## src/rtl/m_store_buffer_pkg.sv

```systemverilog
// Shared store-buffer types: store op encodings, byte-enable constants, queued entry layout.
// Latency: n/a (types only).
// Backpressure: n/a.
package m_store_buffer_pkg;

    typedef enum logic [1:0] {
        ST_SW  = 2'd0,
        ST_SH  = 2'd1,
        ST_SB  = 2'd2,
        ST_RSV = 2'd3
    } st_op_e;

    localparam logic [3:0] BE_WORD    = 4'b1111;
    localparam logic [3:0] BE_HALF_LO = 4'b0011;
    localparam logic [3:0] BE_HALF_HI = 4'b1100;
    localparam logic [3:0] BE_BYTE0   = 4'b0001;

    localparam int SB_ADDR_W = 32;

    typedef struct packed {
        logic [SB_ADDR_W-1:0] addr;
        logic [31:0]          wdata;
        logic [3:0]           be;
    } sb_entry_t;

endpackage

```

## src/rtl/m_store_buffer_store_align.sv

```systemverilog
// Narrows a register value into lane-replicated write data and byte enables; flags misalignment.
// Latency: purely combinational.
// Backpressure: none.
module m_store_buffer_store_align
    import m_store_buffer_pkg::*;
(
    input  logic [1:0]  op,
    input  logic [1:0]  addr_lo,
    input  logic [31:0] data,
    output logic [31:0] wdata,
    output logic [3:0]  be,
    output logic        misalign
);

    always_comb begin
        wdata    = data;
        be       = 4'b0000;
        misalign = 1'b0;
        case (st_op_e'(op))
            ST_SW: begin
                be       = BE_WORD;
                misalign = (addr_lo != 2'b00);
            end
            ST_SH: begin
                wdata    = {2{data[15:0]}};
                be       = addr_lo[1] ? BE_HALF_HI : BE_HALF_LO;
                misalign = addr_lo[0];
            end
            ST_SB: begin
                wdata = {4{data[7:0]}};
                be    = BE_BYTE0 << addr_lo;
            end
            default: begin
                be = 4'b0000;
            end
        endcase
    end

endmodule

```

## src/rtl/m_store_buffer.sv

```systemverilog
// M-stage store buffer: aligns SW/SH/SB stores, queues them, drains in order to the data bus.
// Latency: 1 cycle from accepted store to bus_valid; no bypass.
// Backpressure: st_ready drops when full (no ready-through-dequeue); head holds until bus_ready.
module m_store_buffer
    import m_store_buffer_pkg::*;
#(
    parameter int DEPTH  = 2,
    parameter int ADDR_W = SB_ADDR_W
) (
    input  logic              clk,
    input  logic              rst_n,
    input  logic              st_valid,
    input  logic [1:0]        st_op,
    input  logic [ADDR_W-1:0] st_addr,
    input  logic [31:0]       st_data,
    input  logic              st_flush,
    output logic              st_ready,
    output logic              st_exc,
    input  logic [ADDR_W-1:0] ld_addr,
    output logic              ld_conflict,
    output logic              bus_valid,
    output logic [ADDR_W-1:0] bus_addr,
    output logic [31:0]       bus_wdata,
    output logic [3:0]        bus_be,
    input  logic              bus_ready,
    output logic              sb_empty
);

    localparam int PTR_W = $clog2(DEPTH);
    localparam int CNT_W = $clog2(DEPTH + 1);

    sb_entry_t          mem [DEPTH];
    logic [DEPTH-1:0]   ent_vld;
    logic [PTR_W-1:0]   wr_ptr;
    logic [PTR_W-1:0]   rd_ptr;
    logic [CNT_W-1:0]   count;

    logic [31:0]        al_wdata;
    logic [3:0]         al_be;
    logic               al_misalign;
    logic               op_ok;
    logic               enq;
    logic               deq;
    sb_entry_t          new_ent;
    sb_entry_t          head;
    logic               unused_ld_lsb;

    m_store_buffer_store_align u_store_align (
        .op       (st_op),
        .addr_lo  (st_addr[1:0]),
        .data     (st_data),
        .wdata    (al_wdata),
        .be       (al_be),
        .misalign (al_misalign)
    );

    assign op_ok    = (st_op != ST_RSV);
    assign st_exc   = st_valid & op_ok & al_misalign;
    assign st_ready = (count < CNT_W'(DEPTH));
    assign enq      = st_valid & op_ok & st_ready & ~al_misalign & ~st_flush;
    assign bus_valid = (count != '0);
    assign sb_empty  = (count == '0);
    assign deq      = bus_valid & bus_ready;

    assign new_ent.addr  = {st_addr[ADDR_W-1:2], 2'b00};
    assign new_ent.wdata = al_wdata;
    assign new_ent.be    = al_be;

    // Bus outputs come straight from registered storage so they stay stable until dequeue.
    assign head      = mem[rd_ptr];
    assign bus_addr  = head.addr;
    assign bus_wdata = head.wdata;
    assign bus_be    = head.be;

    // Word-granular compare; the byte offset of the load is irrelevant.
    assign unused_ld_lsb = ^ld_addr[1:0];

    always_comb begin
        ld_conflict = 1'b0;
        for (int i = 0; i < DEPTH; i++) begin
            if (ent_vld[i] && (mem[i].addr[ADDR_W-1:2] == ld_addr[ADDR_W-1:2])) begin
                ld_conflict = 1'b1;
            end
        end
    end

    always_ff @(posedge clk or negedge rst_n) begin
        if (!rst_n) begin
            wr_ptr  <= '0;
            rd_ptr  <= '0;
            count   <= '0;
            ent_vld <= '0;
            for (int i = 0; i < DEPTH; i++) begin
                mem[i] <= '0;
            end
        end else begin
            // Read and write slots never coincide: deq needs count>0, enq needs count<DEPTH.
            if (deq) begin
                ent_vld[rd_ptr] <= 1'b0;
                rd_ptr          <= rd_ptr + PTR_W'(1);
            end
            if (enq) begin
                mem[wr_ptr]     <= new_ent;
                ent_vld[wr_ptr] <= 1'b1;
                wr_ptr          <= wr_ptr + PTR_W'(1);
            end
            if (enq && !deq) begin
                count <= count + CNT_W'(1);
            end else if (deq && !enq) begin
                count <= count - CNT_W'(1);
            end
        end
    end

endmodule

```

## config.mk

```make
export PLATFORM = ihp-sg13g2
export DESIGN_NAME = m_store_buffer
export DESIGN_NICKNAME = d
export VERILOG_FILES = /design/src/rtl/m_store_buffer_pkg.sv /design/src/rtl/m_store_buffer_store_align.sv /design/src/rtl/m_store_buffer.sv
export SDC_FILE = /design/constraint.sdc
export NUM_CORES = 1
export LEC_CHECK = 0
export ABC_CLOCK_PERIOD_IN_PS = 1300
export BUFFER_PORTS_ARGS = -buffer_cell sg13g2_buf_2
export CAP_MARGIN = 20
export CORE_MARGIN = 22
export CORE_UTILIZATION = 25
export DETAILED_ROUTE_END_ITERATION = 16
export SLEW_MARGIN = 20
export SYNTH_ARGS = -nofsm -noshare
export SYNTH_HDL_FRONTEND = slang
export SYNTH_HIERARCHICAL = 1
export SYNTH_SLANG_ARGS = --single-unit
export TNS_END_PERCENT = 20
```

## constraint.sdc

```tcl
create_clock -name clk -period 1.3 [get_ports clk]
set_input_delay 0.13 -clock clk [delete_from_list [all_inputs] [get_ports clk]]
set_output_delay 0.13 -clock clk [all_outputs]
set_load 0.01 [all_outputs]
```

## ihp-sg13g2_excerpts/config.mk

```make
# Excerpt of ihp-sg13g2/config.mk
# The design's config.mk overrides what is set with ?=.
export DONT_USE_CELLS += \
sg13g2_lgcp_1 \
sg13g2_sighold \
sg13g2_slgcp_1 \
sg13g2_dfrbp_2
export IO_PLACER_V ?= Metal2
export IO_PLACER_H ?= Metal3
export MIN_ROUTING_LAYER    ?= Metal2
export MAX_ROUTING_LAYER    ?= Metal5
```

## ihp-sg13g2_excerpts/tech.lef

```lef
# Excerpt of ihp-sg13g2/lef/sg13g2_tech.lef
LAYER Metal1
  TYPE ROUTING ;
  DIRECTION HORIZONTAL ;
  PITCH 0.42 ;
  WIDTH 0.16 ;
END Metal1
LAYER Metal2
  TYPE ROUTING ;
  DIRECTION VERTICAL ;
  PITCH 0.48 ;
  WIDTH 0.20 ;
END Metal2
LAYER Metal3
  TYPE ROUTING ;
  DIRECTION HORIZONTAL ;
  PITCH 0.42 ;
  WIDTH 0.20 ;
END Metal3
LAYER Metal4
  TYPE ROUTING ;
  DIRECTION VERTICAL ;
  PITCH 0.48 ;
  WIDTH 0.20 ;
END Metal4
LAYER Metal5
  TYPE ROUTING ;
  DIRECTION HORIZONTAL ;
  PITCH 0.42 ;
  WIDTH 0.20 ;
END Metal5
# Excerpt of ihp-sg13g2/lef/sg13g2_stdcell.lef
SITE CoreSite
  CLASS CORE ;
  SIZE 0.48 BY 3.78 ;
END CoreSite
```

## ihp-sg13g2_excerpts/setRC.tcl

```tcl
# Excerpt of ihp-sg13g2/setRC.tcl
# Resistance in kohm and capacitance in pF, per um of wire. Final timing uses extracted values instead.
set_layer_rc -layer Metal2 -resistance 2.53519E-03 -capacitance 1.69121E-04
set_layer_rc -layer Metal3 -resistance 1.54329E-03 -capacitance 1.82832E-04
set_layer_rc -layer Metal4 -resistance 6.31424E-04 -capacitance 1.66454E-04
set_layer_rc -layer Metal5 -resistance 6.84051E-04 -capacitance 8.57431E-05
set_wire_rc -signal -resistance 2.07259E-03 -capacitance 1.73072E-04
set_wire_rc -clock -resistance 2.48603E-03 -capacitance 1.44812E-04
```

## ihp-sg13g2_excerpts/cells.lib

```liberty
/* Excerpt of the cell library that the flow read, with its values unchanged. Cells: for some kinds
   of gate, the type with the most instances after synthesis (run 1). It also covers part of the
   worst setup path after layout (run 1). Delay tables are given for some arcs of that path, cut to
   the rows and columns near its slews and loads. Further tables are examples, with their first few
   index points only. Everything else is left out. */
/* ihp-sg13g2/lib/sg13g2_stdcell_typ_1p20V_25C.lib */
library (sg13g2_stdcell_typ_1p20V_25C) {
  delay_model : table_lookup;
  capacitive_load_unit (1,pf);
  leakage_power_unit : "1pW";
  time_unit : "1ns";
  voltage_unit : "1V";
  input_threshold_pct_fall : 50;
  input_threshold_pct_rise : 50;
  nom_temperature : 25;
  nom_voltage : 1.2;
  output_threshold_pct_fall : 50;
  output_threshold_pct_rise : 50;
  slew_lower_threshold_pct_fall : 20;
  slew_lower_threshold_pct_rise : 20;
  slew_upper_threshold_pct_fall : 80;
  slew_upper_threshold_pct_rise : 80;
  operating_conditions (sg13g2_stdcell_typ_1p20V_25C) {
    process : 1;
    temperature : 25;
    voltage : 1.2;
  }
  lu_table_template (TIMING_DELAY_7x7ds1) {
    variable_1 : input_net_transition;
    variable_2 : total_output_net_capacitance;
  }
  power_lut_template (passive_POWER_7x1ds1) {
    variable_1 : input_transition_time;
  }
  cell (sg13g2_buf_1) {
    area : 7.2576;
    cell_leakage_power : 110.317;
    pin (X) {
      direction : "output";
      function : "A";
    }
    pin (A) {
      direction : "input";
      capacitance : 0.00226339;
      rise_capacitance : 0.00229273;
      fall_capacitance : 0.00223405;
    }
  }
  cell (sg13g2_buf_2) {
    area : 9.072;
    pin (X) {
      direction : "output";
      function : "A";
      timing () {
        related_pin : "A";
        timing_sense : positive_unate;
        timing_type : combinational;
        cell_fall (TIMING_DELAY_7x7ds1) {
          index_1 ("0.0186, 0.0966");
          index_2 ("0.001, 0.0468, 0.078");
          values ( \
            "0.0610477, 0.122568, 0.157706", \
            "0.0973287, 0.160149, 0.195372" \
          );
        }
      }
    }
    pin (A) {
      direction : "input";
      capacitance : 0.00261926;
      rise_capacitance : 0.002663;
      fall_capacitance : 0.00257552;
    }
  }
  cell (sg13g2_dfrbpq_1) {
    area : 48.9888;
    cell_leakage_power : 510.516;
    pin (Q) {
      direction : "output";
      function : "IQ";
    }
    pin (CLK) {
      direction : "input";
      capacitance : 0.00276968;
      rise_capacitance : 0.00296935;
      fall_capacitance : 0.00253673;
      internal_power () {
        rise_power (passive_POWER_7x1ds1) {
          index_1 ("0.0186, 0.0966, 0.174");
          values ( \
            "0.0110468, 0.0106605, 0.0106869" \
          );
        }
      }
    }
    pin (D) {
      direction : "input";
      capacitance : 0.00141962;
      rise_capacitance : 0.00140953;
      fall_capacitance : 0.00142972;
    }
    pin (RESET_B) {
      direction : "input";
      capacitance : 0.00508666;
      rise_capacitance : 0.00509659;
      fall_capacitance : 0.00507838;
    }
    ff (IQ,IQN) {
      clear : "RESET_B'";
      clocked_on : "CLK";
      next_state : "D";
    }
  }
  cell (sg13g2_dfrbpq_2) {
    area : 50.8032;
    pin (Q) {
      direction : "output";
      function : "IQ";
      timing () {
        related_pin : "CLK";
        timing_sense : non_unate;
        timing_type : rising_edge;
        cell_rise (TIMING_DELAY_7x7ds1) {
          index_1 ("0.0186, 0.0966");
          index_2 ("0.001, 0.0468");
          values ( \
            "0.167479, 0.239245", \
            "0.205028, 0.276785" \
          );
        }
      }
    }
    pin (CLK) {
      direction : "input";
      capacitance : 0.00277906;
      rise_capacitance : 0.00297907;
      fall_capacitance : 0.00254571;
    }
    pin (D) {
      direction : "input";
      capacitance : 0.00142328;
      rise_capacitance : 0.00141333;
      fall_capacitance : 0.00143324;
    }
    pin (RESET_B) {
      direction : "input";
      capacitance : 0.00513072;
      rise_capacitance : 0.00514108;
      fall_capacitance : 0.00512209;
    }
    ff (IQ,IQN) {
      clear : "RESET_B'";
      clocked_on : "CLK";
      next_state : "D";
    }
  }
  cell (sg13g2_mux2_1) {
    area : 18.144;
    cell_leakage_power : 246.339;
    pin (X) {
      direction : "output";
      function : "(!S*A0)+(S*A1)";
    }
    pin (A0) {
      direction : "input";
      capacitance : 0.00278055;
      rise_capacitance : 0.00282301;
      fall_capacitance : 0.00273808;
    }
    pin (A1) {
      direction : "input";
      capacitance : 0.00288461;
      rise_capacitance : 0.0029269;
      fall_capacitance : 0.00284232;
    }
    pin (S) {
      direction : "input";
      capacitance : 0.00505031;
      rise_capacitance : 0.00509659;
      fall_capacitance : 0.00500403;
    }
  }
  cell (sg13g2_nand2_1) {
    area : 7.2576;
    pin (Y) {
      direction : "output";
      function : "!(A*B)";
      timing () {
        related_pin : "B";
        timing_sense : negative_unate;
        timing_type : combinational;
        cell_rise (TIMING_DELAY_7x7ds1) {
          index_1 ("0.0966, 0.174");
          index_2 ("0.001, 0.0234");
          values ( \
            "0.0522366, 0.133473", \
            "0.0659379, 0.1681" \
          );
        }
      }
    }
    pin (A) {
      direction : "input";
      capacitance : 0.00288593;
      rise_capacitance : 0.00292764;
      fall_capacitance : 0.00284422;
    }
    pin (B) {
      direction : "input";
      capacitance : 0.00297812;
      rise_capacitance : 0.00309603;
      fall_capacitance : 0.0028602;
    }
  }
  cell (sg13g2_nand4_1) {
    area : 10.8864;
    cell_leakage_power : 91.5718;
    pin (Y) {
      direction : "output";
      function : "!(A*B*C*D)";
    }
    pin (A) {
      direction : "input";
      capacitance : 0.00287103;
      rise_capacitance : 0.00290247;
      fall_capacitance : 0.00283958;
    }
    pin (B) {
      direction : "input";
      capacitance : 0.00301034;
      rise_capacitance : 0.00310698;
      fall_capacitance : 0.00291369;
    }
    pin (C) {
      direction : "input";
      capacitance : 0.00302907;
      rise_capacitance : 0.00313842;
      fall_capacitance : 0.00291972;
    }
    pin (D) {
      direction : "input";
      capacitance : 0.00299934;
      rise_capacitance : 0.00312127;
      fall_capacitance : 0.00287742;
    }
  }
  cell (sg13g2_nor4_2) {
    area : 21.7728;
    pin (Y) {
      direction : "output";
      function : "!(A+B+C+D)";
      timing () {
        related_pin : "D";
        timing_sense : negative_unate;
        timing_type : combinational;
        cell_rise (TIMING_DELAY_7x7ds1) {
          index_1 ("0.0186, 0.0966, 0.174");
          index_2 ("0.001, 0.0468");
          values ( \
            "0.0622659, 0.339914", \
            "0.0865372, 0.365531", \
            "0.10441, 0.392836" \
          );
        }
      }
    }
    pin (A) {
      direction : "input";
      capacitance : 0.00575888;
      rise_capacitance : 0.00569235;
      fall_capacitance : 0.0058254;
    }
    pin (B) {
      direction : "input";
      capacitance : 0.00571716;
      rise_capacitance : 0.00569981;
      fall_capacitance : 0.0057345;
    }
    pin (C) {
      direction : "input";
      capacitance : 0.00567206;
      rise_capacitance : 0.00570015;
      fall_capacitance : 0.00564397;
    }
    pin (D) {
      direction : "input";
      capacitance : 0.00553397;
      rise_capacitance : 0.00571868;
      fall_capacitance : 0.00534926;
    }
  }
  cell (sg13g2_xnor2_1) {
    area : 14.5152;
    cell_leakage_power : 194.767;
    pin (Y) {
      direction : "output";
      function : "!(A^B)";
      timing () {
        related_pin : "A";
        timing_sense : non_unate;
        timing_type : combinational;
        cell_rise (TIMING_DELAY_7x7ds1) {
          index_1 ("0.0186, 0.0966, 0.174");
          index_2 ("0.001, 0.0234");
          values ( \
            "0.0543961, 0.186415", \
            "0.0819378, 0.218583", \
            "0.0990472, 0.246367" \
          );
        }
      }
    }
    pin (A) {
      direction : "input";
      capacitance : 0.00562179;
      rise_capacitance : 0.00565498;
      fall_capacitance : 0.0055886;
    }
    pin (B) {
      direction : "input";
      capacitance : 0.00508831;
      rise_capacitance : 0.00510961;
      fall_capacitance : 0.00506701;
    }
  }
}
```

Yosys cells after proc, flatten, opt, wreduce, memory -nomap -nowiden
Index checks and enable logic that the tools add are counted.
{"block": "op_classes", "addsub": 4, "order_cmp": 8, "eq_ne": 5, "shift": 1, "n_mux": 20, "bitwise_logic": 13, "n_reduce_logical": 14}
{"cell": "2-to-1 mux 68 bit", "count": 4}
{"cell": "bitwise mux 136 bit", "count": 1}
{"cell": "demux 68 bit (select 1 bit)", "count": 1}
{"cell": "case mux 32 bit (2 select lines)", "count": 1}
{"cell": "== test 30 bit", "count": 2}
{"cell": "case mux 4 bit (3 select lines)", "count": 1}
{"cell": "2-to-1 mux 2 bit", "count": 4}
{"cell": "logical AND 1 bit", "count": 7}
{"cell": "AND 1 bit", "count": 6}
{"cell": "nonzero test 2 bit", "count": 3}
{"cell": "greater-or-equal comparator 2 bit, second input constant", "count": 2}
{"cell": "logical NOT 2 bit", "count": 2}
{"cell": "less-than comparator 1 x 2 -> 1 bit, second input constant", "count": 2}
{"cell": "2-to-1 mux 1 bit", "count": 4}
{"cell": "2-to-1 mux 4 bit", "count": 1}
{"cell": "NOT 1 -> 2 bit", "count": 2}
{"cell": "left shift 1 x 2 -> 4 bit, first input constant", "count": 1}
{"cell": "adder 1 bit, second input constant", "count": 2}
{"cell": "adder 2 x 1 -> 2 bit, second input constant", "count": 1}
{"cell": "AND 2 bit", "count": 1}
{"cell": "demux 1 bit (select 1 bit)", "count": 2}
{"cell": "== test 2 x 1 -> 1 bit, second input constant", "count": 1}
{"cell": "== test 2 bit, second input constant", "count": 1}
{"cell": "greater-or-equal comparator 1 bit, second input constant", "count": 2}
{"cell": "other kinds (9)", "count": 11}
{"block": "word_totals", "register_bits": 142, "elab_cells": 75}

Depth between registers and ports, before layout
Gate-level depths: netlist (run 1).
{"block": "logic_depth", "depth_word": 9, "depth_mapped": 11, "depth_no_buf": 7}

By module
The synthesis (run 1) kept the hierarchy.
{"module": "m_store_buffer", "instances": 1, "cells_per_inst": 469, "area_per_inst_um2": 12243.6, "seq_area_each_um2": 6760.5}
{"module": "m_store_buffer_store_align", "instances": 1, "cells_per_inst": 83, "area_per_inst_um2": 952.6, "seq_area_each_um2": 0.0}

Worst setup path after synthesis (run 1)
Ideal clock, no wire load.
{"block": "synth_timing", "path_type": "input to register", "startpoint": "input st_op[0]", "endpoint": "register mem[106] (netlist name)", "setup_time_ps": 118, "arrival_ps": 1222, "required_time_ps": 1182, "path_slack_ps": -40, "stages": 10, "cell_sequence": "buf_1 -> nand2b_1 -> a21oi_1 -> nor3_2 -> nand3_1 -> or2_1 -> buf_4 -> buf_16 -> buf_16 -> mux2_1"}
{"block": "synth_via", "elab_chain_len": 5}
{"item": "from (decl)", "line_no": "m_store_buffer.sv:13", "text": "input logic [1:0] st_op,"}
{"item": "== test 2 x 1 -> 1 bit or logical NOT 2 bit (tied branches)", "line_no": "m_store_buffer_store_align.sv:19", "text": "case (st_op_e'(op))"}
{"item": "case mux 1 bit (2 select lines) (*)", "line_no": "m_store_buffer_store_align.sv:19"}
{"item": "net al_misalign", "line_no": "m_store_buffer.sv:40", "text": "logic al_misalign;"}
{"item": "NOT 1 bit (*)", "line_no": "m_store_buffer.sv:60", "text": "assign enq = st_valid & op_ok & st_ready & ~al_misalign & ~st_flush;"}
{"item": "AND 1 bit (*) (2 in a row)", "line_no": "m_store_buffer.sv:60"}
{"item": "to (signal, indexed assignment)", "line_no": "m_store_buffer.sv:103", "text": "mem[wr_ptr] <= new_ent;"}
{"item": "to (decl)", "line_no": "m_store_buffer.sv:32", "text": "sb_entry_t mem [DEPTH];"}
The timed path passes the listed nets; every way through them passes the cells marked *.
A chain may end at the register's enable or synchronous reset.

Worst setup path in the final report (run 1)
{"block": "layout_timing", "startpoint": "register mem[131] (netlist name)", "endpoint": "output ld_conflict"}
{"block": "layout_via", "elab_chain_len": 4}
{"item": "== test 30 bit", "line_no": "m_store_buffer.sv:81", "text": "if (ent_vld[i] && (mem[i].addr[ADDR_W-1:2] == ld_addr[ADDR_W-1:2])) begin"}
{"item": "logical AND 1 bit", "line_no": "m_store_buffer.sv:81"}
{"item": "2-to-1 mux 1 bit (2 in a row)", "line_no": "m_store_buffer.sv:81"}
{"item": "to (decl)", "line_no": "m_store_buffer.sv:20", "text": "output logic ld_conflict,"}
No other way between the ends.

The excerpt's cells in the synthesized netlist (run 1)
{"cell_type": "mux2_1", "count": 222, "total_area_um2": 4028.0}
{"cell_type": "dfrbpq_1", "count": 138, "total_area_um2": 6760.5}
{"cell_type": "xnor2_1", "count": 44, "total_area_um2": 638.7}
{"cell_type": "buf_1", "count": 20, "total_area_um2": 145.2}
{"cell_type": "nand4_1", "count": 12, "total_area_um2": 130.6}
{"cell_type": "nand2_1", "count": 6, "total_area_um2": 43.5}
{"cell_type": "buf_2", "count": 3, "total_area_um2": 27.2}
{"cell_type": "types not in the excerpt (16)", "count": 107, "total_area_um2": 1422.5}
{"cell_type": "total", "count": 552, "total_area_um2": 13196.1}

Cell delays on the worst setup path of the routed design (run 1)
With extracted wires. A load is pins plus wire; the timer also models wire resistance, so a delay can differ from the table's value at that load.
{"block": "layout_launch", "path_type": "register to output", "launch_clk_at_ns": 0.3608}
{"cell_type": "dfrbpq_2", "pins": "CLK->Q", "edges": "rise->rise", "input_wire_delay_ns": 0.0000, "input_slew_ns": 0.0238, "output_load_pF": 0.0102, "cell_delay_ns": 0.1844}
{"cell_type": "xnor2_1", "pins": "A->Y", "edges": "rise->rise", "input_wire_delay_ns": 0.0000, "input_slew_ns": 0.0351, "output_load_pF": 0.0084, "cell_delay_ns": 0.1040}
{"cell_type": "buf_2", "pins": "A->X", "edges": "rise->rise", "input_wire_delay_ns": 0.0001, "input_slew_ns": 0.0971, "output_load_pF": 0.0240, "cell_delay_ns": 0.1291}
{"cell_type": "nand4_1", "pins": "A->Y", "edges": "rise->fall", "input_wire_delay_ns": 0.0009, "input_slew_ns": 0.0603, "output_load_pF": 0.0039, "cell_delay_ns": 0.0948}
{"cell_type": "buf_2", "pins": "A->X", "edges": "fall->fall", "input_wire_delay_ns": 0.0000, "input_slew_ns": 0.0846, "output_load_pF": 0.0158, "cell_delay_ns": 0.1119}
{"cell_type": "nor4_2", "pins": "D->Y", "edges": "fall->rise", "input_wire_delay_ns": 0.0004, "input_slew_ns": 0.0378, "output_load_pF": 0.0046, "cell_delay_ns": 0.0899}
{"cell_type": "nand4_1", "pins": "A->Y", "edges": "rise->fall", "input_wire_delay_ns": 0.0000, "input_slew_ns": 0.1208, "output_load_pF": 0.0043, "cell_delay_ns": 0.1168}
{"cell_type": "nand2_1", "pins": "B->Y", "edges": "fall->rise", "input_wire_delay_ns": 0.0000, "input_slew_ns": 0.1096, "output_load_pF": 0.0037, "cell_delay_ns": 0.0646}
{"cell_type": "buf_2", "pins": "A->X", "edges": "rise->rise", "input_wire_delay_ns": 0.0000, "input_slew_ns": 0.0455, "output_load_pF": 0.0182, "cell_delay_ns": 0.0953}
{"block": "layout_path_end", "arrival_ns": 1.3536, "required_time_ns": 1.1700, "path_slack_ns": -0.1836}

==> key figures, run 1 <==
Outcome
  • Status: complete, but fails checks
  • Failing checks: fanout limit, setup timing

Die
  • Boundary pin count: 176
  • Die Wd: 273.8 um
  • Core Rows: 60
  • Core footprint: 52040 um2
  • TAP cells: 0
  • Die Area: 74940 um2
  • Die Ht: 273.8 um
  • Initial Util: 25.36%

Detailed routing
  • Vias post-DR: 5091
  • Drt wl/cell: 36.17 um
  • Drt pass-1 iters: 5
  • DRC viols: 0
  • Iter 0 DRT Violations: 139
  • Drt via density: 5.865
  • Final wirelength: 31.39 mm
  • DRT antenna net count: 0

CTS
  • CTS root buf: buf_8
  • Bufs on Longest Clock Path: 3
  • TritonCTS Buffers: 49
  • Post-CTS Setup Bufs: 0
  • Worst-Skew Late Latency: 0.36 ns
  • # clock sinks: 138
  • CTS tree: built
  • H-tree depth: 5
  • Clock slew at the register clock pins of the worst setup and hold paths: 0.03 ns

Global route
  • Total GRT Usage: 5.514%
  • Via count of the first global-routing pass: 5874
  • First-pass GRT wire length: 46.10 mm
  • Antenna violations before repair: 0
  • Total congestion overflow: 0
  • Largest net degree at the start of global routing: 17

Placement
  • Pre-CTS worst setup slack: -0.03728 ns
  • RD Place Congestion: 0.5302
  • PortBufs: 171
  • HPWL Detailed: 24.86 mm

Finish
  • Ant diodes: 0
  • Footprint of the multi-input gates: 5750 um2
  • Fillers: 3292
  • Area grow syn2layout: 30.85%
  • Layout cell share with drive strength beyond 1: 31.80%
  • Reg area: 6766 um2
  • Final #Nets: 963

Timing
  • Slew @ Worst Pin: 0.3585 ns
  • Part of the cycle the worst path needs: 114.1%
  • Fin. max-slew vios: 0
  • Max-fanout violation count: 1
  • Setup violators final: 1
  • Tightest hold margin: 0.02515 ns
  • Final hold violation count: 0
  • RSZ-0062 raised after global routing: yes
  • Slew HR: 85.70%
  • Final worst path period need: 1.484 ns
  • Clock skew: 0.005414 ns
  • Maximum clock rate: 0.6740 GHz
  • Setup ws final: -0.1836 ns

Worst setup path
  • Critical path data arrival time: 1.35 ns
  • Worst r2r src: count[1]
  • Data required, critical path: 1.17 ns
  • R2R setup slack: 0.17 ns
  • Critical-path maximum fanout: 2
  • Crit path launch type: flip-flop
  • Cell count of the worst reg-to-reg path: 6
  • Worst setup startpoint: mem[131]
  • Crit path capture type: primary output
  • Worst setup path category: flip-flop to primary output
  • Reg2reg end: mem[92]

Yosys
  • Dominant cell type by area after synthesis: dfrbpq_1
  • Most frequent cells after synthesis: mux2_1 (222), dfrbpq_1 (138), xnor2_1 (44)
  • Count leader, synth: mux2_1
  • Number of unique standard cell types used by synthesis: 23
  • Register area share after synthesis: 51.23%
  • Syn Area/Cell: 23.91 um2
  • Post-Synthesis Cells: 552
  • Largest family of logic cells by synthesized area: multiplexers
  • Area share of the largest cell type after synthesis: 51.23%
  • Simple-Gate Fraction of Synth Area: 3.575%
  • Top FF cell, synth: dfrbpq_1
  • Synth top area cells: dfrbpq_1 (51%), mux2_1 (31%), xnor2_1 (4.8%)
  • Synthesized area: 13200 um2
  • Post-synthesis compound-gate area fraction: 1.966%
  • Post-synthesis register bit count: 138
  • Post-synthesis mux area share: 30.52%
  • Xor and xnor area share after synthesis: 7.260%
  • Synth warn: 4

Power and ir drop
  • Worst VDD drop: 9249 uV
  • Total power: 21.00 mW
  • Pleak: 2314 nW
  • Pwr dens: 1216 nW/um2

Hold path
  • Worst hold start: st_data[7]
  • Hold path cells: 2
  • Worst Hold End: mem[79]
  • HP Class: input port to flip-flop

Job
  • # Max-Cap Violations: 0
==> state kept, by name (all words and copies together) (netlist names) <==
| name | count |
|---|---|
| count | 2 |
| rd_ptr | 1 |
| mem | 132 |
| wr_ptr | 1 |
| ent_vld | 2 |
==> cells in the final DEF (no fill, tap or decap), types with 2 or more instances in the layout <==
cell type | synthesis | final
dfrbpq_1 | 138 | 135
nor4_2 | 0 | 3
buf_1 | 20 | 42
dfrbpq_2 | 0 | 3
tielo | 1 | 2
nand2_1 | 6 | 6
a21oi_1 | 11 | 11
a21o_1 | 4 | 4
inv_1 | 7 | 17
buf_4 | 9 | 15
mux2_1 | 222 | 222
xnor2_1 | 44 | 44
nor2_1 | 10 | 10
buf_2 | 3 | 191
o21ai_1 | 12 | 12
nand2b_1 | 10 | 10
buf_8 | 0 | 46
nand4_1 | 12 | 12
buf_16 | 8 | 16
dlygate4sd3_1 | 0 | 35
xor2_1 | 22 | 22
nor4_1 | 8 | 5
==> critical path, cell delays in order, from the launching register on <==
cell,delay [ns]
dfrbpq_2,0.18
xnor2_1,0.10
buf_2,0.13
nand4_1,0.09
buf_2,0.11
nor4_2,0.09
nand4_1,0.12
nand2_1,0.06
buf_2,0.10
==> through the flow <==
step                      util (%)  setup TNS [ns]  area, um2  std cells
after detailed placement     28.85          -1.111      15010        774
after global routing         33.18         -0.3692      17270        868
after global placement       28.85         -0.3796      15010        774
after floorplan                  -               0      13210        553
final                        33.18         -0.1836      17270        868
after CTS                    33.11         -0.2655      17230        868
==> cell type report <==
cell class	count	share of cell area, %
Clock inverter	10	0.3152
Inverter	8	0.2627
Sequential cell	138	39.18
Timing Repair Buffer	296	18.15
Clock buffer	49	8.711
Multi-Input combinational cell	365	33.30
Tie cell	2	0.08406
==> power by group <==
part | switching (mW) | total, mW | internal, mW
combinational | 2.50 | 6.20 | 3.70
sequential | 0.925 | 9.55 | 8.63
clock | 1.58 | 5.25 | 3.67
==> metal layers <==
metal	track usage, %	vias to the layer above	routed length, um
Metal2	13.65	2364	17290
Metal4	0	2	187
Metal3	8.891	38	13870
Metal5	0	-	40
Metal1	-	2687	-
==> how the worst max path moves through the flow <==
stage,endpoint,slack [ns],cells past startpoint
6_report,ld_conflict,-0.18,8
5_1_grt,ld_conflict,-0.31,7
4_1_cts,ld_conflict,-0.27,8
3_5_place_dp,mem[57],-0.04,11
3_3_place_gp,mem[56],-0.02,11
2_1_floorplan,mem[106],0.006,10
==> kinds of logic after synthesis <==
family,after synthesis
buffers and inverters,48
AND/OR/NAND/NOR,50
flip-flops,138
other,1
XOR/XNOR,66
AO/OA/AOI/OAI,27
multiplexers,222
==> timing repair <==
item                                   in CTS  in global routing
pin swaps                                   4                  4
endpoints found under the hold margin      66                  0
hold buffers                               35                  0
resized for setup                          15                  9
setup endpoints to repair                  46                 26
Note: power is estimated with default switching activity, not from simulation.
==> run 2: changes to the inputs <==
- PLACE_DENSITY: not set -> 0.53
==> key figures, run 2 (same netlist as run 1, synthesis figures left out) <==
Finish
  • Final #Nets: 969 (was 963)
  • Final Util: 33.79% (was 33.18%)
  • Commonest non-fill, non-tap cell in the layout: mux2_1 (unchanged)
  • Top reg by flops: mem (unchanged)
  • Layout cell share with drive strength beyond 1: 32.38% (was 31.80%)
  • Max reg flops: 132 (unchanged)
  • Top flop regs: mem x132, count x2, ent_vld x2 (unchanged)
  • Ant diodes: 0 (unchanged)
  • Commonest cells after routing, fill and taps aside: mux2_1 (221), buf_2 (179), dfrbpq_1 (132) (was mux2_1 (222), buf_2 (191), dfrbpq_1 (135))
  • Fillers: 3338 (was 3292)
  • Area grow syn2layout: 33.26% (was 30.85%)
  • Reg area: 6771 um2 (was 6766 um2)
  • Non-Filler Instances: 874 (was 868)
  • Footprint of the multi-input gates: 5744 um2 (was 5750 um2)
  • Final instance area: 17590 um2 (was 17270 um2)

Timing
  • Slew HR: 84.16% (was 85.70%)
  • Setup violators final: 1 (unchanged)
  • Final worst path period need: 1.546 ns (was 1.484 ns)
  • Setup ws final: -0.2457 ns (was -0.1836 ns)
  • Fin. max-slew vios: 0 (unchanged)
  • Clock skew: 0.005279 ns (was 0.005414 ns)
  • Max-fanout violation count: 1 (unchanged)
  • Maximum clock rate: 0.6470 GHz (was 0.6740 GHz)
  • Slew @ Worst Pin: 0.3972 ns (was 0.3585 ns)
  • Final hold violation count: 0 (unchanged)
  • Part of the cycle the worst path needs: 118.9% (was 114.1%)
  • RSZ-0062 raised after global routing: yes (unchanged)

CTS
  • Clock slew at the register clock pins of the worst setup and hold paths: 0.03 ns (about the same)
  • TritonCTS Buffers: 49 (unchanged)
  • CTS tree: built (unchanged)
  • # clock sinks: 138 (unchanged)
  • CTS root buf: buf_8 (unchanged)
  • Worst-Skew Late Latency: 0.36 ns (about the same)
  • Bufs on Longest Clock Path: 3 (unchanged)
  • H-tree depth: 5 (unchanged)

Detailed routing
  • Vias post-DR: 4984 (was 5091)
  • Metal4 routed WL: 45 um (was 187 um)
  • DRT antenna net count: 0 (unchanged)
  • Routed wl Metal3: 13.86 mm (was 13.87 mm)
  • Drt wl/cell: 36.72 um (was 36.17 um)
  • Drt via density: 5.703 (was 5.865)
  • Final wirelength: 32.09 mm (was 31.39 mm)
  • DRC viols: 0 (unchanged)
  • Iter 0 DRT Violations: 166 (was 139)
  • Metal2 WL: 18.19 mm (was 17.29 mm)
  • Drt pass-1 iters: 4 (was 5)

Power and ir drop
  • Clock share of power: 24.8% (was 25.0%)
  • Pleak: 2291 nW (was 2314 nW)
  • Power Internal: 16.30 mW (was 15.99 mW)
  • Net Sw Frac: 23.75% (was 23.84%)
  • Sequential share of power: 44.7% (was 45.5%)
  • Worst VDD drop: 10100 uV (was 9249 uV)
  • Pwr dens: 1216 nW/um2 (about the same)
  • Sw Pwr: 5.078 mW (was 5.007 mW)
  • Comb power frac: 30.5% (was 29.5%)

Worst setup path
  • Worst r2r src: count[1] (unchanged)
  • Crit path max-delay cell type: dfrbpq_1 (was dfrbpq_2)
  • Critical path data arrival time: 1.42 ns (was 1.35 ns)
  • Stages on the worst setup path: 7 (was 8)
  • Largest delay contributor family on the critical path: simple AND/OR/NAND/NOR gates (unchanged)
  • Cell count of the worst reg-to-reg path: 7 (was 6)
  • Crit-path cells: xnor2_1 -> nand4_1 -> nor4_2 -> buf_2 -> nand4_1 -> nand2_2 -> buf_8 (was xnor2_1 -> buf_2 -> nand4_1 -> buf_2 -> nor4_2 -> nand4_1 -> nand2_1 -> buf_2)
  • CP most frequent cell: nand4_1 (was buf_2)
  • Worst setup path category: flip-flop to primary output (unchanged)
  • Reg2reg end: mem[102] (was mem[92])
  • R2R setup slack: 0.17 ns (about the same)
  • Critical-path maximum fanout: 3 (was 2)
  • Crit path capture type: primary output (unchanged)
  • Crit path launch type: flip-flop (unchanged)
  • Data required, critical path: 1.17 ns (about the same)
  • WP buf/inv: 2 (was 3)
  • Slowest Stage Delay on Critical Path: 0.21 ns (was 0.18 ns)
  • Worst setup path endpoint: ld_conflict (unchanged)
  • Worst setup startpoint: mem[44] (was mem[131])

Hold path
  • HP Class: input port to flip-flop (unchanged)
  • Hold path cells: 2 (unchanged)

Placement
  • PortBufs: 171 (unchanged)
  • Post-DP Area: 15170 um2 (was 15010 um2)
  • Cells after DPL: 773 (was 774)
  • RD Place Congestion: 0.5248 (was 0.5302)
  • HPWL Detailed: 25.52 mm (was 24.86 mm)

Die
  • Initial Util: 25.36% (unchanged)
  • Die Area: 74940 um2 (unchanged)
  • Die Wd: 273.8 um (unchanged)
  • TAP cells: 0 (unchanged)
  • Core footprint: 52040 um2 (unchanged)
  • Boundary pin count: 176 (unchanged)
  • Core Rows: 60 (unchanged)
  • Die Ht: 273.8 um (unchanged)

Global route
  • Total congestion overflow: 0 (unchanged)
  • First-pass GRT wire length: 47.20 mm (was 46.10 mm)
  • Antenna violations before repair: 0 (unchanged)
  • Total GRT Usage: 5.624% (was 5.514%)
  • Via count of the first global-routing pass: 5756 (was 5874)
  • Largest net degree at the start of global routing: 17 (unchanged)

Outcome
  • Status: complete, but fails checks (unchanged)
  • Failing checks: fanout limit, setup timing (unchanged)

Job
  • # Max-Cap Violations: 0 (unchanged)
-- run 2: cell count changes in the layout (fill, tap and decap cells not counted), moves of 4 or more --
cell	change
buf_16	+4
buf_8	+10
buf_2	-12
buf_1	+6
-- run 2: worst min path at each step --
stage,start,endpoint,slack (ns)
after floorplan,rst_n,count[0],0.23
after global placement,ent_vld[0],ent_vld[0],0.29
after detailed placement,ent_vld[1],ent_vld[1],0.29
after CTS,st_data[4],mem[8],0.007
after global routing,st_data[4],mem[8],0.004
final,st_data[4],mem[8],0.03
-- run 2: cell type report --
type	count	area share, %
Sequential cell	138	38.51
Multi-Input combinational cell	365	32.67
Clock buffer	49	8.553
Inverter	8	0.2579
Tie cell	2	0.08254
Timing Repair Buffer	302	19.62
Clock inverter	10	0.3095
-- run 2: power by group through the flow --
stage | clock, mW | sequential (mW) | combinational [mW]
final | 5.30 | 9.56 | 6.52
after global routing | 5.57 | 9.75 | 7.02
after CTS | 5.35 | 9.59 | 6.49
after detailed placement | 0 | 9.62 | 6.14
after floorplan | 0 | 9.29 | 3.77
after global placement | 0 | 9.60 | 6.15
-- run 2: stage by stage --
| step | power, mW | TNS, ns | hold slack [ns] | setup slack (ns) |
|---|---|---|---|---|
| after detailed placement | 15.76 | -0.01796 | 0.2900 | -0.009496 |
| after global placement | 15.75 | 0 | 0.2876 | 0.007515 |
| after floorplan | 13.06 | 0 | 0.2270 | 0.005595 |
| final | 21.38 | -0.2457 | 0.02924 | -0.2457 |
| after CTS | 21.43 | -0.3365 | 0.007237 | -0.2808 |
| after global routing | 22.33 | -1.110 | 0.004485 | -0.3858 |
-- run 2: timing repair --
action / in CTS / in global routing
resized for setup: 18 / 15
pin swaps: 5 / 6
setup endpoints to repair: 64 / 33
setup buffers: 2 / 8
cloned: 0 / 0
hold buffers: 32 / 0
endpoints found under the hold margin: 62 / 0
-- run 2: metal layers --
| layer | part of all wire (%) | GRT usage (%) | vias up |
|---|---|---|---|
| Metal1 | - | - | 2698 |
| Metal2 | 57 | 14.08 | 2272 |
| Metal4 | 0.14 | 0 | 0 |
| Metal3 | 43 | 8.954 | 14 |
| Metal5 | 0 | 0 | - |
==> run 3: changes to the inputs <==
- CORE_UTILIZATION: 25 -> 50
- PLACE_DENSITY: 0.53 -> 0.87
==> key figures, run 3 (same netlist as run 1, synthesis figures left out) <==
Outcome
  • Status: complete, but fails checks (unchanged)
  • Failing checks: fanout limit, setup timing (unchanged)

Die
  • Core Rows: 42 (was 60)
  • TAP cells: 0 (unchanged)
  • Boundary pin count: 176 (unchanged)
  • Die Area: 42620 um2 (was 74940 um2)
  • Die Wd: 206.5 um (was 273.8 um)
  • Core footprint: 25760 um2 (was 52040 um2)
  • Initial Util: 51.23% (was 25.36%)
  • Die Ht: 206.5 um (was 273.8 um)

Detailed routing
  • Drt via density: 6.275 (was 5.703)
  • Iter 0 DRT Violations: 298 (was 166)
  • Metal4 routed WL: 1.061 mm (was 45 um)
  • Drt pass-1 iters: 4 (unchanged)
  • Highest routed metal layer: Metal5 (was Metal4)
  • Final wirelength: 29.88 mm (was 32.09 mm)
  • Drt wl/cell: 34.95 um (was 36.72 um)
  • Vias post-DR: 5365 (was 4984)
  • Routed wl Metal3: 11.69 mm (was 13.86 mm)
  • DRT antenna net count: 0 (unchanged)
  • Metal2 WL: 17.07 mm (was 18.19 mm)
  • DRC viols: 0 (unchanged)

Global route
  • Via count of the first global-routing pass: 5737 (was 5756)
  • First-pass GRT wire length: 44.52 mm (was 47.20 mm)
  • Total GRT Usage: 9.412% (was 5.624%)
  • Total congestion overflow: 0 (unchanged)
  • Largest net degree at the start of global routing: 17 (unchanged)
  • Antenna violations before repair: 0 (unchanged)

Placement
  • Pre-CTS worst setup slack: -0.05635 ns (was -0.009496 ns)
  • PortBufs: 171 (unchanged)
  • RD Place Congestion: 0.5269 (was 0.5248)
  • HPWL Detailed: 23.18 mm (was 25.52 mm)
  • Post-DP Area: 14880 um2 (was 15170 um2)

Finish
  • Commonest cells after routing, fill and taps aside: mux2_1 (222), buf_2 (185), dfrbpq_1 (129) (was mux2_1 (221), buf_2 (179), dfrbpq_1 (132))
  • Top flop regs: mem x132, count x2, ent_vld x2 (unchanged)
  • Final #Nets: 950 (was 969)
  • Area grow syn2layout: 29.85% (was 33.26%)
  • Max reg flops: 132 (unchanged)
  • Top reg by flops: mem (unchanged)
  • Ant diodes: 0 (unchanged)
  • Layout cell share with drive strength beyond 1: 32.51% (was 32.38%)
  • Final instance area: 17140 um2 (was 17590 um2)
  • Commonest non-fill, non-tap cell in the layout: mux2_1 (unchanged)

Timing
  • Final worst path period need: 1.532 ns (was 1.546 ns)
  • Part of the cycle the worst path needs: 117.9% (was 118.9%)
  • Final hold violation count: 0 (unchanged)
  • Slew HR: 86.73% (was 84.16%)
  • Setup ws final: -0.2321 ns (was -0.2457 ns)
  • RSZ-0062 raised after global routing: yes (unchanged)
  • Setup violators final: 1 (unchanged)
  • Fin. max-slew vios: 0 (unchanged)
  • Max-fanout violation count: 1 (unchanged)
  • Clock skew: 0.009263 ns (was 0.005279 ns)
  • Maximum clock rate: 0.6527 GHz (was 0.6470 GHz)
  • Slew @ Worst Pin: 0.3328 ns (was 0.3972 ns)

Worst setup path
  • Crit path launch type: flip-flop (unchanged)
  • Critical path data arrival time: 1.40 ns (was 1.42 ns)
  • R2R setup slack: 0.13 ns (was 0.17 ns)
  • Worst setup path category: flip-flop to primary output (unchanged)
  • Critical-path maximum fanout: 3 (unchanged)
  • Reg2reg end: mem[64] (was mem[102])
  • Crit-path cells: xnor2_1 -> nand4_1 -> nor4_2 -> nand4_1 -> nand2_1 -> buf_2 (was xnor2_1 -> nand4_1 -> nor4_2 -> buf_2 -> nand4_1 -> nand2_2 -> buf_8)
  • Cell count of the worst reg-to-reg path: 7 (unchanged)
  • Largest delay contributor family on the critical path: simple AND/OR/NAND/NOR gates (unchanged)
  • Slowest Stage Delay on Critical Path: 0.24 ns (was 0.21 ns)
  • Data required, critical path: 1.17 ns (about the same)
  • Worst r2r src: count[1] (unchanged)
  • Crit path capture type: primary output (unchanged)
  • Crit path max-delay cell type: nand4_1 (was dfrbpq_1)
  • CP most frequent cell: nand4_1 (unchanged)
  • WP buf/inv: 1 (was 2)

Power and ir drop
  • Sequential share of power: 45.9% (was 44.7%)
  • Power Internal: 16.04 mW (was 16.30 mW)
  • Pleak: 704.7 nW (was 2291 nW)
  • Pwr dens: 1227 nW/um2 (was 1216 nW/um2)
  • Total power: 21.02 mW (was 21.38 mW)
  • Sw Pwr: 4.981 mW (was 5.078 mW)
  • Comb power frac: 29.4% (was 30.5%)
  • Net Sw Frac: 23.69% (was 23.75%)
  • Clock share of power: 24.7% (was 24.8%)
  • Worst VDD drop: 26580 uV (was 10100 uV)

CTS
  • # clock sinks: 138 (unchanged)
  • Bufs on Longest Clock Path: 3 (unchanged)
  • H-tree depth: 5 (unchanged)
  • Worst-Skew Late Latency: 0.37 ns (was 0.36 ns)
  • Clock slew at the register clock pins of the worst setup and hold paths: 0.03 ns (about the same)
  • CTS root buf: buf_8 (unchanged)
  • TritonCTS Buffers: 49 (unchanged)
  • CTS tree: built (unchanged)

Job
  • # Max-Cap Violations: 0 (unchanged)

Hold path
  • HP Class: input port to async pin (was input port to flip-flop)
## run 3: power groups by stage
stage	clock network (mW)	registers, mW	logic [mW]
final	5.20	9.65	6.18
after global routing	5.45	9.84	6.63
after CTS	5.24	9.65	6.03
after detailed placement	0	9.66	5.82
after global placement	0	9.53	5.73
after floorplan	0	9.29	3.77
## run 3: metal layers
metal / track usage (%) / vias to the layer above
Metal5: 0 / -
Metal4: 0.06281 / 4
Metal3: 13.48 / 139
Metal2: 25.51 / 2550
Metal1: - / 2672
## run 3: per-stage QoR
step	instances	hold slack, ns	util [%]	setup TNS [ns]
floorplan	553	0.2270	-	0
global placement	762	0.2814	57.76	-0.2100
detailed placement	762	0.2952	57.76	-1.136
CTS	852	0.006437	66.02	-0.2019
global route	855	0.007610	66.53	-0.2791
finish	855	0.01582	66.53	-0.2321
## run 3: layout make-up
type | instances | area [um2]
timing repair buffer | 283 | 2997
sequential | 138 | 6777
clock inverter | 10 | 54.43
clock buffer | 49 | 1504
tie | 2 | 14.52
multi-input combinational | 365 | 5743
fill | 1133 | 8622
inverter | 8 | 45.36
## run 3: worst max path at each step
| stage | from | end | depth (start not counted) |
|---|---|---|---|
| final | mem[129] | ld_conflict | 6 |
| after global placement | st_op[0] | mem[64] | 10 |
| after floorplan | st_op[1] | mem[106] | 10 |
| after detailed placement | st_op[0] | mem[64] | 10 |
| after global routing | mem[48] | ld_conflict | 6 |
| after CTS | mem[107] | ld_conflict | 6 |
## run 3: repair_timing
item | CTS | global route
endpoints found under the setup margin | 52 | 44
pin swaps | 6 | 9
hold buffers | 30 | 0
setup buffers | 1 | 3
resized for setup | 16 | 18
endpoints found under the hold margin | 60 | 0
